## src/rtl/la_uart_dumper_pkg.sv

```systemverilog
// Shared definitions for the logic-analyzer UART dumper: UART framing constants
// and the readout FSM state encoding.
package la_pkg;

  localparam logic UART_START      = 1'b0;
  localparam logic UART_STOP       = 1'b1;
  localparam int   UART_FRAME_BITS = 10;

  typedef enum logic [2:0] {
    ST_IDLE,
    ST_SYNC,
    ST_ADDR,
    ST_WAIT,
    ST_LOAD,
    ST_SEND,
    ST_NEXT
  } la_state_e;

endpackage

```

## src/rtl/la_uart_dumper_if.sv

```systemverilog
// Capture-buffer read port: the dumper drives the address, the buffer answers
// with the word one cycle later.
interface la_uart_dumper_if #(
  parameter int ADDR_WIDTH = 9,
  parameter int DATA_WIDTH = 128
);

  logic [ADDR_WIDTH-1:0] read_addr;
  logic [DATA_WIDTH-1:0] read_data;

  modport master (output read_addr, input  read_data);
  modport slave  (input  read_addr, output read_data);

endinterface

```

## src/rtl/la_uart_dumper_uart_tx_byte.sv

```systemverilog
// 8N1 UART byte transmitter. Frames are shifted out LSB first from a 10-bit
// shift register holding {stop, data, start}.
module uart_tx_byte
  import la_pkg::*;
#(
  parameter int CLKS_PER_BIT = 347
) (
  input  logic       clk,
  input  logic       rst_n,
  input  logic       start,
  input  logic [7:0] data,
  output logic       tx,
  output logic       ready
);

  localparam int BAUD_W = (CLKS_PER_BIT > 1) ? $clog2(CLKS_PER_BIT) : 1;
  localparam int BIT_W  = $clog2(UART_FRAME_BITS);

  logic                       active_q, active_d;
  logic [BAUD_W-1:0]          baud_q, baud_d;
  logic [BIT_W-1:0]           bit_q, bit_d;
  logic [UART_FRAME_BITS-1:0] shift_q, shift_d;
  logic                       bit_end;
  logic                       last_cycle;

  assign bit_end    = active_q && (baud_q == BAUD_W'(CLKS_PER_BIT - 1));
  assign last_cycle = bit_end && (bit_q == BIT_W'(UART_FRAME_BITS - 1));

  // Ready already in the final stop-bit cycle so a new start chains with no gap.
  assign ready = !active_q || last_cycle;
  assign tx    = active_q ? shift_q[0] : UART_STOP;

  always_comb begin
    active_d = active_q;
    baud_d   = baud_q;
    bit_d    = bit_q;
    shift_d  = shift_q;

    if (active_q) begin
      if (bit_end) begin
        baud_d  = '0;
        bit_d   = bit_q + 1'b1;
        shift_d = {UART_STOP, shift_q[UART_FRAME_BITS-1:1]};
        if (last_cycle) begin
          active_d = 1'b0;
        end
      end else begin
        baud_d = baud_q + 1'b1;
      end
    end

    if (start && ready) begin
      active_d = 1'b1;
      baud_d   = '0;
      bit_d    = '0;
      shift_d  = {UART_STOP, data, UART_START};
    end
  end

  always_ff @(posedge clk or negedge rst_n) begin
    if (!rst_n) begin
      active_q <= 1'b0;
      baud_q   <= '0;
      bit_q    <= '0;
      shift_q  <= {UART_FRAME_BITS{UART_STOP}};
    end else begin
      active_q <= active_d;
      baud_q   <= baud_d;
      bit_q    <= bit_d;
      shift_q  <= shift_d;
    end
  end

endmodule

```

## src/rtl/la_uart_dumper.sv

```systemverilog
// Capture-buffer readout engine: on a rising edge of done, sends SYNC_BYTE and
// then every buffer word MSB byte first over an 8N1 UART line.
module la_uart_dumper
  import la_pkg::*;
#(
  parameter int         DATA_WIDTH   = 128,
  parameter int         ADDR_WIDTH   = 9,
  parameter int         DEPTH        = 512,
  parameter int         CLKS_PER_BIT = 347,
  parameter logic [7:0] SYNC_BYTE    = 8'hA5
) (
  input  logic                   clk,
  input  logic                   rst_n,
  input  logic                   done,
  la_uart_dumper_if.master       mem,
  output logic                   uart_tx,
  output logic                   busy
);

  localparam int NBYTES = DATA_WIDTH / 8;
  localparam int CNT_W  = $clog2(NBYTES + 1);

  la_state_e             state_q, state_d;
  logic                  done_q;
  logic [ADDR_WIDTH-1:0] idx_q, idx_d;
  logic [DATA_WIDTH-1:0] word_q, word_d;
  logic [CNT_W-1:0]      cnt_q, cnt_d;
  logic                  done_rise;
  logic                  tx_start;
  logic [7:0]            tx_data;
  logic                  tx_ready;

  assign done_rise     = done && !done_q;
  assign busy          = (state_q != ST_IDLE);
  assign mem.read_addr = idx_q;

  always_comb begin
    state_d  = state_q;
    idx_d    = idx_q;
    word_d   = word_q;
    cnt_d    = cnt_q;
    tx_start = 1'b0;
    tx_data  = word_q[DATA_WIDTH-1 -: 8];

    case (state_q)
      ST_IDLE: begin
        if (done_rise) begin
          tx_start = 1'b1;
          tx_data  = SYNC_BYTE;
          state_d  = ST_SYNC;
        end
      end
      ST_SYNC: begin
        if (tx_ready) begin
          state_d = ST_ADDR;
        end
      end
      ST_ADDR: state_d = ST_WAIT;
      ST_WAIT: state_d = ST_LOAD;
      // The first byte goes straight from the buffer; the rest come from word_q.
      ST_LOAD: begin
        tx_start = 1'b1;
        tx_data  = mem.read_data[DATA_WIDTH-1 -: 8];
        word_d   = mem.read_data << 8;
        cnt_d    = CNT_W'(1);
        state_d  = ST_SEND;
      end
      ST_SEND: begin
        if (cnt_q == CNT_W'(NBYTES)) begin
          state_d = ST_NEXT;
        end else if (tx_ready) begin
          tx_start = 1'b1;
          word_d   = word_q << 8;
          cnt_d    = cnt_q + 1'b1;
        end
      end
      ST_NEXT: begin
        if (tx_ready) begin
          if (idx_q == ADDR_WIDTH'(DEPTH - 1)) begin
            idx_d   = '0;
            state_d = ST_IDLE;
          end else begin
            idx_d   = idx_q + 1'b1;
            state_d = ST_ADDR;
          end
        end
      end
      default: state_d = ST_IDLE;
    endcase
  end

  always_ff @(posedge clk or negedge rst_n) begin
    if (!rst_n) begin
      state_q <= ST_IDLE;
      done_q  <= 1'b0;
      idx_q   <= '0;
      word_q  <= '0;
      cnt_q   <= '0;
    end else begin
      state_q <= state_d;
      done_q  <= done;
      idx_q   <= idx_d;
      word_q  <= word_d;
      cnt_q   <= cnt_d;
    end
  end

  uart_tx_byte #(
    .CLKS_PER_BIT(CLKS_PER_BIT)
  ) u_tx (
    .clk  (clk),
    .rst_n(rst_n),
    .start(tx_start),
    .data (tx_data),
    .tx   (uart_tx),
    .ready(tx_ready)
  );

endmodule

```

## src/flat_wrapper.sv

```systemverilog
// flat-port wrapper written by rule: the top's interface ports become plain ports
module la_uart_dumper_flat import la_pkg::*;
#(
  parameter int         DATA_WIDTH   = 128,
  parameter int         ADDR_WIDTH   = 9,
  parameter int         DEPTH        = 512,
  parameter int         CLKS_PER_BIT = 347,
  parameter logic [7:0] SYNC_BYTE    = 8'hA5
)
  (clk, rst_n, done, uart_tx, busy, mem_read_addr, mem_read_data);
  la_uart_dumper_if #(.ADDR_WIDTH(ADDR_WIDTH), .DATA_WIDTH(DATA_WIDTH)) mem_i ();
  input  logic clk;
  input  logic rst_n;
  input  logic done;
  output logic uart_tx;
  output logic busy;
  output wire logic [$bits(mem_i.read_addr)-1:0] mem_read_addr;
  input wire logic [$bits(mem_i.read_data)-1:0] mem_read_data;
  assign mem_read_addr = mem_i.read_addr;
  assign mem_i.read_data = mem_read_data;
  la_uart_dumper #(.DATA_WIDTH(DATA_WIDTH), .ADDR_WIDTH(ADDR_WIDTH), .DEPTH(DEPTH), .CLKS_PER_BIT(CLKS_PER_BIT), .SYNC_BYTE(SYNC_BYTE)) u_core (.clk(clk), .rst_n(rst_n), .done(done), .mem(mem_i), .uart_tx(uart_tx), .busy(busy));
endmodule
```

## config.mk

```make
export PLATFORM = asap7
export DESIGN_NAME = la_uart_dumper_flat
export DESIGN_NICKNAME = d
export VERILOG_FILES = /design/src/rtl/la_uart_dumper_pkg.sv /design/src/rtl/la_uart_dumper_if.sv /design/src/rtl/la_uart_dumper_uart_tx_byte.sv /design/src/rtl/la_uart_dumper.sv /design/src/flat_wrapper.sv
export SDC_FILE = /design/constraint.sdc
export NUM_CORES = 1
export LEC_CHECK = 0
export BUFFER_PORTS_ARGS = -buffer_cell BUFx4_ASAP7_75t_R
export CORE_MARGIN = 1.2
export CORE_UTILIZATION = 52
export CORNER = WC
export CTS_BUF_LIST = BUFx8_ASAP7_75t_R
export CTS_CLUSTER_SIZE = 25
export DETAILED_ROUTE_END_ITERATION = 16
export MAX_ROUTING_LAYER = M5
export PLACE_DENSITY = 0.75
export SLEW_MARGIN = 20
export SYNTH_ARGS = -nofsm -noshare
export SYNTH_HDL_FRONTEND = slang
export SYNTH_SLANG_ARGS = --single-unit
```

## constraint.sdc

```tcl
# times in ps, capacitances in fF
create_clock -name clk -period 530 [get_ports clk]
set_input_delay 53 -clock clk [delete_from_list [all_inputs] [get_ports clk]]
set_output_delay 53 -clock clk [all_outputs]
set_load 1 [all_outputs]
```

==> results of run 1 <==
## layer usage
metal | vias up | GRT usage | part of all wire
M7 | - | - | 0
M4 | 89 | 0.0231 | 0.091
M2 | 5023 | 0.235 | 0.38
M1 | 3295 | - | -
M5 | 0 | 0.0237 | 0.034
M6 | 0 | - | 0
M3 | 558 | 0.183 | 0.50
## cell families (layout without fill, tap and decap cells)
logic type,Yosys count,in the layout,synth area share
xor+xnor,10,10,0.0124
other cells,1,161,0.000338
buf+inv,121,265,0.0862
compound gates,294,294,0.289
simple gates,203,203,0.141
flops,161,161,0.471
## final cells by class
cell class	instances	area (um2)	share of cell area
multi-input cells	507	57.3	0.372
inverters	39	1.71	0.0111
clock inverters	14	1.12	0.00729
tie cells	161	7.04	0.0458
flip-flops and latches	161	61.0	0.397
repair buffers	194	19.2	0.125
well taps	114	3.32	0.0216
clock buffers	18	3.15	0.0205
## critical path: cells and delay by family, from the launching register on
| kind | cells | cell delay [ps] |
|---|---|---|
| DFF | 1 | 110 |
| AOI/OAI and AO/OA | 2 | 150 |
| buffers and inverters | 1 | 62 |
| and+or+nand+nor | 4 | 155 |
## synth_stat cells (all sizes together)
cell type  instances  area share
AO22               9      0.0091
OR2               10      0.0068
AOI22            114        0.13
OAI22              1      0.0011
OR3               14      0.0095
AND2              13      0.0088
OAI21             13       0.012
OR5                2      0.0018
INV               39       0.013
NOR2              11      0.0074
XOR2               1      0.0012
AO221              4      0.0045
AO211              1      0.0018
AOI21              6      0.0054
OR4                6      0.0047
TIEHI              1     0.00034
OA211            116        0.10
DFFASRHQN        161        0.47
NAND3              1      0.0012
AND4               4      0.0032
AND5               1     0.00090
AOI211             1      0.0014
NAND2            124       0.084
AO32               5      0.0045
XNOR2              9       0.011
OA21               8      0.0063
AO21              16       0.011
BUF               82       0.073
AND3              17       0.013
## power groups by stage
stage	Sequential [mW]	Combinational, mW	Clock, mW
after floorplan	0.226	0.0141	0
after global routing	0.220	0.0470	0.215
after global placement	0.226	0.0429	0
after CTS	0.220	0.0434	0.207
after detailed placement	0.226	0.0429	0
final	0.220	0.0445	0.204
## cells in the final DEF, fill, tap and decap left out, drive strengths merged, types with 8 or more instances in the layout
master	n
AO21	16
AO22	9
NOR2	11
OA21	8
INV	53
OR3	14
DFFASRHQN	161
OR2	10
TIEHI	161
NAND2	124
AND3	17
BUF	212
AND2	13
OA211	116
AOI22	114
OAI21	13
XNOR2	9
## how the worst max path moves through the flow
| stage | slack (ps) | to | from | cells past startpoint |
|---|---|---|---|---|
| 2_1_floorplan | 62 | u_core.u_tx.baud_q[7]$_DFFE_PN0P_ | u_core.state_q[0]$_DFFE_PN0P_ | 9 |
| 3_3_place_gp | 54 | u_core.word_q[97]$_DFFE_PN0P_ | u_core.u_tx.baud_q[8]$_DFFE_PN0P_ | 7 |
| 3_5_place_dp | 48 | u_core.u_tx.baud_q[7]$_DFFE_PN0P_ | u_core.u_tx.baud_q[8]$_DFFE_PN0P_ | 7 |
| 4_1_cts | 42 | u_core.u_tx.baud_q[7]$_DFFE_PN0P_ | u_core.u_tx.baud_q[8]$_DFFE_PN0P_ | 7 |
| 5_1_grt | 21 | u_core.word_q[58]$_DFFE_PN0P_ | u_core.u_tx.baud_q[8]$_DFFE_PN0P_ | 7 |
| 6_report | 37 | u_core.u_tx.baud_q[7]$_DFFE_PN0P_ | u_core.u_tx.baud_q[8]$_DFFE_PN0P_ | 7 |
## state kept, by name, indices dropped and copies added, names as in the netlist
name                  flops
u_core.u_tx.shift_q       9
u_core.u_tx.baud_q        9
u_core.mem.read_addr      9
u_core.done_q             1
u_core.u_tx.active_q      1
u_core.word_q           120
u_core.state_q            3
u_core.u_tx.bit_q         4
u_core.cnt_q              5
## per-stage QoR
| step | hold WS (ps) | setup slack (ps) |
|---|---|---|
| after detailed placement | 74.1 | 47.5 |
| after global routing | 1.10 | 21.0 |
| after CTS | 0.166 | 41.6 |
| after global placement | 74.0 | 53.5 |
| final | 0.474 | 36.9 |
| after floorplan | 10.2 | 62.0 |
## timing repair
item                                    in CTS  in global routing
endpoints found under the setup margin       0                  0
hold endpoints to repair                    68                  9
hold buffers                                 4                  9
==> results.md, run 1 <==
* Synthesized flop and latch total at 161
* Crit Path Max Fanout at 15
* Post-layout net count at 1212
* Critical path cell sequence: NOR2x1 > AND3x1 > AND3x2 > AO21x1 > NAND2x1 > BUFx2 > OA211x2
* Clock power frac at 0.435
* Category of the worst setup path capture point: flop
* Max Freq at between 2000 and 2500 MHz
* Post-Syn Area at about 130 um2
* Dpl hpwl at roughly 1800 um
* Area enclosed by the die boundary at roughly 330 um2
* Die span in x at 18.2 um
* TNS Setup at 0 ps
* Aggregate routed wire length at around 2600 um
* Reg2reg setup slack at 37 ps
* Outcome: finished, final reports clean
* Global-route wire length before repair at slightly above 4000 um
* Number of inserted diodes at 0
* Post-route M2 wirelength at slightly below 1000 um
* Number of placed cells counting well taps at between 1000 and 1500
* Number of hold violations in the final report at 0
* Vias per inst at between 7 and 8
* Post-Syn Area per Cell at around 0.16 um2
* Max Buffers Root-to-Sink at 2
* Initial Util at 0.536
* Cell at the root of the clock tree: BUFx8_ASAP7_75t_R
* 1st-pass router iterations at 4
* Clock tree sinks at 161
* Count of port buffers added during placement at ~140
* Launching element type of the critical path: flop
* Number of global-route vias before repair at just over 8000
* # H-tree levels at 4
* Placed inst area at roughly 150 um2
* Net switching power at ~120 uW
* Placeable Area at 242 um2
* CTS Buf Count at 17
* Relative contribution of combinational cells to total power at 0.095
* Height of the die at between 15 and 20 um
* Leakage at between 1500 and 2000 nW
* Largest stage delay, worst path at 110 ps
* Util after Layout at 0.636
* Final Wtd Congestion at 0.594
* Total power divided by cell area at between 3000 and 4000 nW/um2
* Peak VDD IR at between 1 and 1.5 mV
* R2R depth at 7
* Crit path DAT at 573 ps
* Wire length on M4 at between 200 and 250 um
* Clock tree from TritonCTS: built
* Distinct cell type count after synthesis at 34
* DRC at 0
* Number of pins with negative max-slew slack in the final report at 0
* Post-Synthesis Cells at between 700 and 800
* Post-cts resize count at 0
* Setup repair after global routing missed its margin: false
* Sum of M3 wire segment lengths after detailed routing at between 1000 and 1500 um
* Worst-path cell with the longest stage delay: DFFASRHQNx1_ASAP7_75t_R
* WS Path Type: reg -> reg
* Count of non-filler cells in the finished layout at between 1000 and 1500
* Reg-to-reg startpoint: u_core.u_tx.baud_q[8]$_DFFE_PN0P_
* Top Ports at 142
* Routed len/inst at about 2.1 um
* # Max-Cap Violations at 0
* Area Overhead vs Synth at 18.8%
* Detail Route Antenna Nets at 0
* Post-route design area at ~150 um2
* Endpoint of the worst register-to-register path: u_core.u_tx.baud_q[7]$_DFFE_PN0P_
* Fraction of final layout cells sized beyond drive strength 1 at 0.352
* Final critical-path share of the clock period at 0.930
* Required @ worst endpoint at 610 ps
* GRT Resource Usage Total at 0.123
* Total power at about 470 uW
* Warnings, synthesis at 1
* Slew of the pin with the lowest slew margin at between 200 and 250 ps
* Reg power frac at 0.470
* Final global-route overflow total at 0
* Fillers at 1233
* Switching portion of total power at 0.266
* Clock transition time at the flip-flop clock pins of the worst setup and hold paths at 27 ps
* Power Internal at approximately 340 uW
* Layout Skew at roughly 7.4 ps
* # setup viols final at 0
* Number of setup buffers added after CTS at 0
* Path category of the worst min-delay check: in -> async
* Number of DRC markers in iteration 0 at between 200 and 300
* Core Rows at between 50 and 60
* Vias post-DR at 8965
* Share of the yosys chip area belonging to registers at 0.471
* Largest net degree at the start of global routing at 79
* Post-layout min period at roughly 490 ps
* Clock insertion delay at the later pin of the skew report at ~94 ps
* Worst slew margin relative to its limit at 0.269
(Power assumes the default switching activity.)
==> run 2: changes to the inputs <==
--- a/config.mk
+++ b/config.mk
@@ -5,15 +5,18 @@
 export SDC_FILE = /design/constraint.sdc
 export NUM_CORES = 1
 export LEC_CHECK = 0
+export ABC_AREA = 1
 export BUFFER_PORTS_ARGS = -buffer_cell BUFx4_ASAP7_75t_R
+export CELL_PAD_IN_SITES_DETAIL_PLACEMENT = 1
+export CELL_PAD_IN_SITES_GLOBAL_PLACEMENT = 1
 export CORE_MARGIN = 1.2
-export CORE_UTILIZATION = 52
+export CORE_UTILIZATION = 48
 export CORNER = WC
 export CTS_BUF_LIST = BUFx8_ASAP7_75t_R
 export CTS_CLUSTER_SIZE = 25
 export DETAILED_ROUTE_END_ITERATION = 16
 export MAX_ROUTING_LAYER = M5
-export PLACE_DENSITY = 0.75
+export PLACE_DENSITY = 0.84
 export SLEW_MARGIN = 20
 export SYNTH_ARGS = -nofsm -noshare
 export SYNTH_HDL_FRONTEND = slang
==> results.md, run 2 <==
* Outcome: finished, final reports clean
* Setup WS post-layout at around 21 ps
* Max Freq at 1960 MHz
* Clock transition time at the flip-flop clock pins of the worst setup and hold paths at between 20 and 30 ps
* Area Overhead vs Synth at 19.0%
* Synth top area share at 0.418
* Most frequent cell after synthesis: OAI21x1_ASAP7_75t_R
* Placed inst area at between 150 and 200 um2
* # Max-Cap Violations at 0
* Number of hold violations in the final report at 0
* Most common cell after layout, fill and taps aside: OAI21x1_ASAP7_75t_R
* Clock tree sinks at 161
* Max FFs per register at between 100 and 150
* Vias post-DR at around 11000
* Share of the yosys chip area belonging to registers at 0.418
* Number of inserted diodes at 0
* Required @ worst endpoint at just under 600 ps
* Area enclosed by the die boundary at about 390 um2
* Distinct cell type count after synthesis at 32
* Largest Register: u_core.word_q
* Dpl hpwl at ~2300 um
* Fillers at about 2200
* Largest stage delay, worst path at 134 ps
* Crit Path Max Fanout at 28
* Number of global-route vias before repair at between 10000 and 15000
* Number of DRC markers in iteration 0 at about 280
* Post-route design area at ~170 um2
* Util after Layout at 0.578
* Reg2reg setup slack at between 20 and 25 ps
* Initial Util at 0.486
* Clock power frac at 0.177
* Net switching power at just under 500 uW
* 1st-pass router iterations at 3
* Post-layout net count at ~1500
* Routed len/inst at approximately 2.2 um
* Core Rows at 64
* Cell type with the highest aggregate area in the netlist: DFFASRHQNx1_ASAP7_75t_R
* Number of placed cells counting well taps at between 1000 and 1500
* Placeable Area at between 300 and 400 um2
* Post-layout min period at between 500 and 600 ps
* Fraction of registers with async set/reset at 1.00
* Placement-stage worst setup slack at 16.7 ps
* TNS Setup at 0 ps
* # setup viols final at 0
* WS Path Type: reg -> reg
* Cell types occupying the most area after synthesis: DFFASRHQNx1_ASAP7_75t_R 42%, OAI21x1_ASAP7_75t_R 21%, AO21x1_ASAP7_75t_R 7.6%, AND3x1_ASAP7_75t_R 6.3%, INVx1_ASAP7_75t_R 4.6%
* Top library cells by usage in the layout, fill and taps aside: 260 x OAI21x1_ASAP7_75t_R, 161 x DFFASRHQNx1_ASAP7_75t_R, 161 x TIEHIx1_ASAP7_75t_R
* Final global-route overflow total at 0
* Largest net degree at the start of global routing at 101
* Total power at between 1 and 1.5 mW
* Relative contribution of combinational cells to total power at 0.402
* Count of non-filler cells in the finished layout at roughly 1500
* Global-route wire length before repair at roughly 5200 um
* Final critical-path share of the clock period at 0.961
* Crit path DAT at 570 ps
* Total power divided by cell area at ~7000 nW/um2
* Slew of the pin with the lowest slew margin at 237 ps
* Switching portion of total power at 0.404
* Max Buffers Root-to-Sink at 2
* Post-Syn Area per Cell at about 0.13 um2
* Fraction of final layout cells sized beyond drive strength 1 at 0.189
* Number of cells on the worst hold path at 4
* Power Internal at about 720 uW
* # H-tree levels at 4
* Number of pins with negative max-slew slack in the final report at 0
* Critical path cell sequence: INVx1 > OA21x2 > INVx1 > AND3x1 > BUFx6f > BUFx5 > OAI21x1 > OAI21x1
* Top Ports at roughly 140
* Worst slew margin relative to its limit at 0.259
* Endpoint of the worst register-to-register path: u_core.word_q[77]$_DFFE_PN0P_
* Clock tree from TritonCTS: built
* First element of the critical path: u_core.u_tx.active_q$_DFF_PN0_
* Final Wtd Congestion at 0.602
* Ranking of synthesized cells by instance count: 260 x OAI21x1_ASAP7_75t_R, 161 x DFFASRHQNx1_ASAP7_75t_R, 153 x INVx1_ASAP7_75t_R, 127 x AO21x1_ASAP7_75t_R, 105 x AND3x1_ASAP7_75t_R
* Reg-to-reg startpoint: u_core.u_tx.active_q$_DFF_PN0_
* Clock insertion delay at the later pin of the skew report at ~95 ps
* Count of port buffers added during placement at 141
* GRT Resource Usage Total at 0.134
* Synthesized flop and latch total at 161
* Critical path endpoint: u_core.word_q[77]$_DFFE_PN0P_
* Leakage at between 1500 and 2000 nW
* Path category of the worst min-delay check: in -> reg
* Post-Synthesis Cells at around 1100
* Height of the die at slightly below 20 um
* Worst hold slack at 16.0 ps
* Category of the worst setup path capture point: flop
* Post-Syn Area at 146 um2
* Aggregate routed wire length at roughly 3300 um
* Launching element type of the critical path: flop
* Worst-path cell with the longest stage delay: DFFASRHQNx1_ASAP7_75t_R
* Die span in x at 19.8 um
* Detail Route Antenna Nets at 0
* Peak VDD IR at 2.91 mV
* Layout Skew at roughly 8.2 ps
* Vias per inst at 7.12
* R2R depth at 8
* Reg power frac at 0.422
* Warnings, synthesis at 1
* Setup repair after global routing missed its margin: false
* Cell at the root of the clock tree: BUFx8_ASAP7_75t_R
* Most frequently used flop master after synthesis: DFFASRHQNx1_ASAP7_75t_R
* CTS Buf Count at 17
* DRC at 0
run 2: cell families (layout without fill, tap and decap cells):
| family | Yosys count | in the layout | share of synthesized area |
|---|---|---|---|
| AO/OA/AOI/OAI | 432 | 432 | 0.320 |
| flip-flops | 161 | 161 | 0.418 |
| buffers and inverters | 244 | 380 | 0.103 |
| XOR/XNOR | 12 | 12 | 0.0132 |
| AND/OR/NAND/NOR | 232 | 232 | 0.145 |
| other | 1 | 161 | 0.000300 |
run 2: power groups by stage:
stage | combinational [mW] | clock [mW] | sequential [mW]
floorplan | 0.425 | 0 | 0.503
global placement | 0.476 | 0 | 0.518
detailed placement | 0.484 | 0 | 0.519
CTS | 0.486 | 0.218 | 0.514
global route | 0.519 | 0.226 | 0.520
finish | 0.489 | 0.215 | 0.513
run 2: layer usage:
layer | vias up | wire (um) | GRT usage
M3 | 517 | 1630 | 0.208
M7 | - | 0 | -
M5 | 0 | 90 | 0.0235
M6 | 0 | 0 | -
M1 | 3987 | - | -
M4 | 84 | 253 | 0.0262
M2 | 6134 | 1270 | 0.243
run 2: how the worst min path moves through the flow:
stage	from	slack, ps	end
5_1_grt	mem_read_data[7]	9	u_core.word_q[15]$_DFFE_PN0P_
4_1_cts	rst_n	4	u_core.u_tx.baud_q[0]$_DFFE_PN0P_
3_5_place_dp	done	74	u_core.done_q$_DFF_PN0_
3_3_place_gp	done	73	u_core.done_q$_DFF_PN0_
2_1_floorplan	rst_n	10	u_core.u_tx.shift_q[0]$_DFFE_PN1P_
6_report	mem_read_data[7]	16	u_core.word_q[15]$_DFFE_PN0P_
run 2: final cells by class:
class,count,area (um2),area share
well taps,128,3.73,0.0215
multi-input cells,676,69.8,0.402
tie cells,161,7.04,0.0405
flip-flops and latches,161,61.0,0.351
inverters,159,7.25,0.0417
clock buffers,18,3.15,0.0181
repair buffers,189,19.6,0.113
clock inverters,14,2.11,0.0122
run 2: worst max-delay path: cells and delay by family (launching register included):
kind,cells,cell delay [ps]
buffers and inverters,4,178
AND/OR/NAND/NOR,1,55
AO/OA/AOI/OAI,3,96
flip-flops,1,134
run 2: repair_timing:
item,4_1_cts,5_1_grt
setup buffers,0,3
hold buffers,3,1
endpoints found under the setup margin,0,43
resized for setup,0,1
hold endpoints to repair,48,1
==> run 3: changes to the inputs <==
--- a/config.mk
+++ b/config.mk
@@ -5,12 +5,11 @@
 export SDC_FILE = /design/constraint.sdc
 export NUM_CORES = 1
 export LEC_CHECK = 0
-export ABC_AREA = 1
 export BUFFER_PORTS_ARGS = -buffer_cell BUFx4_ASAP7_75t_R
 export CELL_PAD_IN_SITES_DETAIL_PLACEMENT = 1
 export CELL_PAD_IN_SITES_GLOBAL_PLACEMENT = 1
 export CORE_MARGIN = 1.2
-export CORE_UTILIZATION = 48
+export CORE_UTILIZATION = 49
 export CORNER = WC
 export CTS_BUF_LIST = BUFx8_ASAP7_75t_R
 export CTS_CLUSTER_SIZE = 25
==> results.md, run 3 (synthesized netlist as in run 1, its figures left out) <==
* Critical path cell sequence: NOR2x1 > AND3x1 > AND3x2 > AOI21x1 > OA21x2 > BUFx6f > AOI22x1
* Top Ports at around 140
* Category of the worst setup path capture point: flop
* Routed len/inst at roughly 2.3 um
* Fraction of final layout cells sized beyond drive strength 1 at 0.353
* Global-route wire length before repair at 4400 um
* Final critical-path share of the clock period at 0.971
* Power Internal at 347 uW
* Core Rows at slightly below 60
* Max Buffers Root-to-Sink at 2
* Number of placed cells counting well taps at roughly 1200
* Count of port buffers added during placement at 141
* Crit Path Max Fanout at 44
* Number of DRC markers in iteration 0 at 325
* Endpoint of the worst register-to-register path: u_core.word_q[37]$_DFFE_PN0P_
* Clock power frac at 0.457
* Vias post-DR at between 9000 and 10000
* # H-tree levels at 4
* Number of pins with negative max-slew slack in the final report at 0
* Worst hold slack at 1.44 ps
* Max FFs per register at between 100 and 150
* Die span in x at about 19 um
* Launching element type of the critical path: flop
* Worst slew margin relative to its limit at 0.265
* Reg power frac at 0.451
* Net switching power at around 140 uW
* Count of non-filler cells in the finished layout at about 1200
* 1st-pass router iterations at 4
* Required @ worst endpoint at about 580 ps
* WS Path Type: reg -> reg
* Area of the multi-input gates at between 50 and 60 um2
* Total power divided by cell area at roughly 3100 nW/um2
* Post-route M2 wirelength at approximately 1000 um
* Reg-to-reg startpoint: u_core.u_tx.baud_q[8]$_DFFE_PN0P_
* Largest stage delay, worst path at roughly 110 ps
* Fillers at 1744
* Family with the most delay on the worst path: simple AND/OR/NAND/NOR gates
* Switching portion of total power at 0.285
* Area Overhead vs Synth at 20.1%
* Max Freq at about 1900 MHz
* Area enclosed by the die boundary at between 300 and 400 um2
* Post-route design area at 156 um2
* Sum of M3 wire segment lengths after detailed routing at 1390 um
* Final global-route overflow total at 0
* # Max-Cap Violations at 0
* Clock tree sinks at around 160
* DRC at 0
* Largest net degree at the start of global routing at 78
* Detail Route Antenna Nets at 0
* Util after Layout at 0.603
* GRT Resource Usage Total at 0.125
* Outcome: finished, final reports clean
* Peak VDD IR at 1.51 mV
* Reg2reg setup slack at about 15 ps
* Number of global-route vias before repair at 8590
* Buffers plus inverters on the worst setup path at 1
* Largest Register: u_core.word_q
* Placed inst area at 149 um2
* Layout Skew at roughly 7.7 ps
* Setup repair after global routing missed its margin: false
* Final Wtd Congestion at a little under 0.6
* Number of hold violations in the final report at 0
* TNS Setup at 0 ps
* CTS Buf Count at 17
* Register cell area after layout at about 61 um2
* Worst-path cell with the longest stage delay: DFFASRHQNx1_ASAP7_75t_R
* Clock transition time at the flip-flop clock pins of the worst setup and hold paths at roughly 31 ps
* Cell at the root of the clock tree: BUFx8_ASAP7_75t_R
* Wire length on M4 at 217 um
* R2R depth at 7
* Number of setup buffers added after CTS at 0
* Slew of the pin with the lowest slew margin at about 240 ps
* Path category of the worst min-delay check: in -> async
* Initial Util at 0.502
* # setup viols final at 0
* Post-layout min period at 515 ps
* Crit path DAT at roughly 570 ps
* Leakage at 1740 nW
* Top library cells by usage in the layout, fill and taps aside: 161 x DFFASRHQNx1_ASAP7_75t_R, 161 x TIEHIx1_ASAP7_75t_R, 141 x BUFx4_ASAP7_75t_R
* Vias per inst at 7.43
* Clock insertion delay at the later pin of the skew report at between 90 and 100 ps
* Aggregate routed wire length at approximately 2800 um
* Height of the die at 18.7 um
* Dpl hpwl at 1920 um
* Placeable Area at between 200 and 300 um2
* Relative contribution of combinational cells to total power at 0.092
* Post-layout net count at approximately 1200
* Clock tree from TritonCTS: built
* Number of inserted diodes at 0
[run 3: per-layer routing]
metal	vias to the layer above	part of all wire	global-route usage
M1	3295	-	-
M7	-	0	-
M2	5152	0.38	0.225
M3	472	0.51	0.196
M4	85	0.079	0.0230
M6	0	0	-
M5	0	0.037	0.0268
[run 3: area by class of cell]
cell class              count  share of cell area
well taps                 118              0.0221
clock inverters            14              0.0162
tie cells                 161              0.0453
repair buffers            194               0.124
inverters                  39              0.0110
flip-flops and latches    161               0.392
clock buffers              18              0.0202
multi-input cells         507               0.368
[run 3: power by group through the flow]
| stage | registers (mW) | clock network [mW] | logic [mW] |
|---|---|---|---|
| 2_1_floorplan | 0.226 | 0 | 0.0141 |
| 3_3_place_gp | 0.226 | 0 | 0.0430 |
| 3_5_place_dp | 0.226 | 0 | 0.0430 |
| 4_1_cts | 0.220 | 0.224 | 0.0441 |
| 5_1_grt | 0.220 | 0.232 | 0.0472 |
| 6_report | 0.220 | 0.223 | 0.0446 |
[run 3: how the worst max path moves through the flow]
stage | from | endpoint | cells after the start
after floorplan | u_core.state_q[0]$_DFFE_PN0P_ | u_core.u_tx.baud_q[7]$_DFFE_PN0P_ | 9
after global placement | u_core.u_tx.baud_q[8]$_DFFE_PN0P_ | u_core.u_tx.baud_q[7]$_DFFE_PN0P_ | 6
after detailed placement | u_core.u_tx.baud_q[8]$_DFFE_PN0P_ | u_core.u_tx.baud_q[7]$_DFFE_PN0P_ | 6
after CTS | u_core.cnt_q[2]$_DFFE_PN0P_ | u_core.word_q[57]$_DFFE_PN0P_ | 6
after global routing | u_core.state_q[0]$_DFFE_PN0P_ | u_core.word_q[57]$_DFFE_PN0P_ | 6
final | u_core.u_tx.baud_q[8]$_DFFE_PN0P_ | u_core.word_q[37]$_DFFE_PN0P_ | 7
[run 3: worst reg2reg max path, stage by stage (launching register included)]
cell and delay, ps:
DFFASRHQNx1_ASAP7_75t_R 111, NOR2x1_ASAP7_75t_R 25, AND3x1_ASAP7_75t_R 52, AND3x2_ASAP7_75t_R 55, AOI21x1_ASAP7_75t_R 24, OA21x2_ASAP7_75t_R 62, BUFx6f_ASAP7_75t_R 65, AOI22x1_ASAP7_75t_R 86
[run 3: timing repair]
item,in CTS,in global routing
hold buffers,9,3
gates resized for setup,0,1
hold endpoints to repair,73,3
setup endpoints to repair,0,5
[run 3: through the flow]
step / setup WS, ps / total power, mW
3_3_place_gp: 35.1 / 0.269
5_1_grt: 0.333 / 0.500
3_5_place_dp: 31.1 / 0.269
4_1_cts: 26.2 / 0.488
2_1_floorplan: 62.0 / 0.240
6_report: 15.3 / 0.488
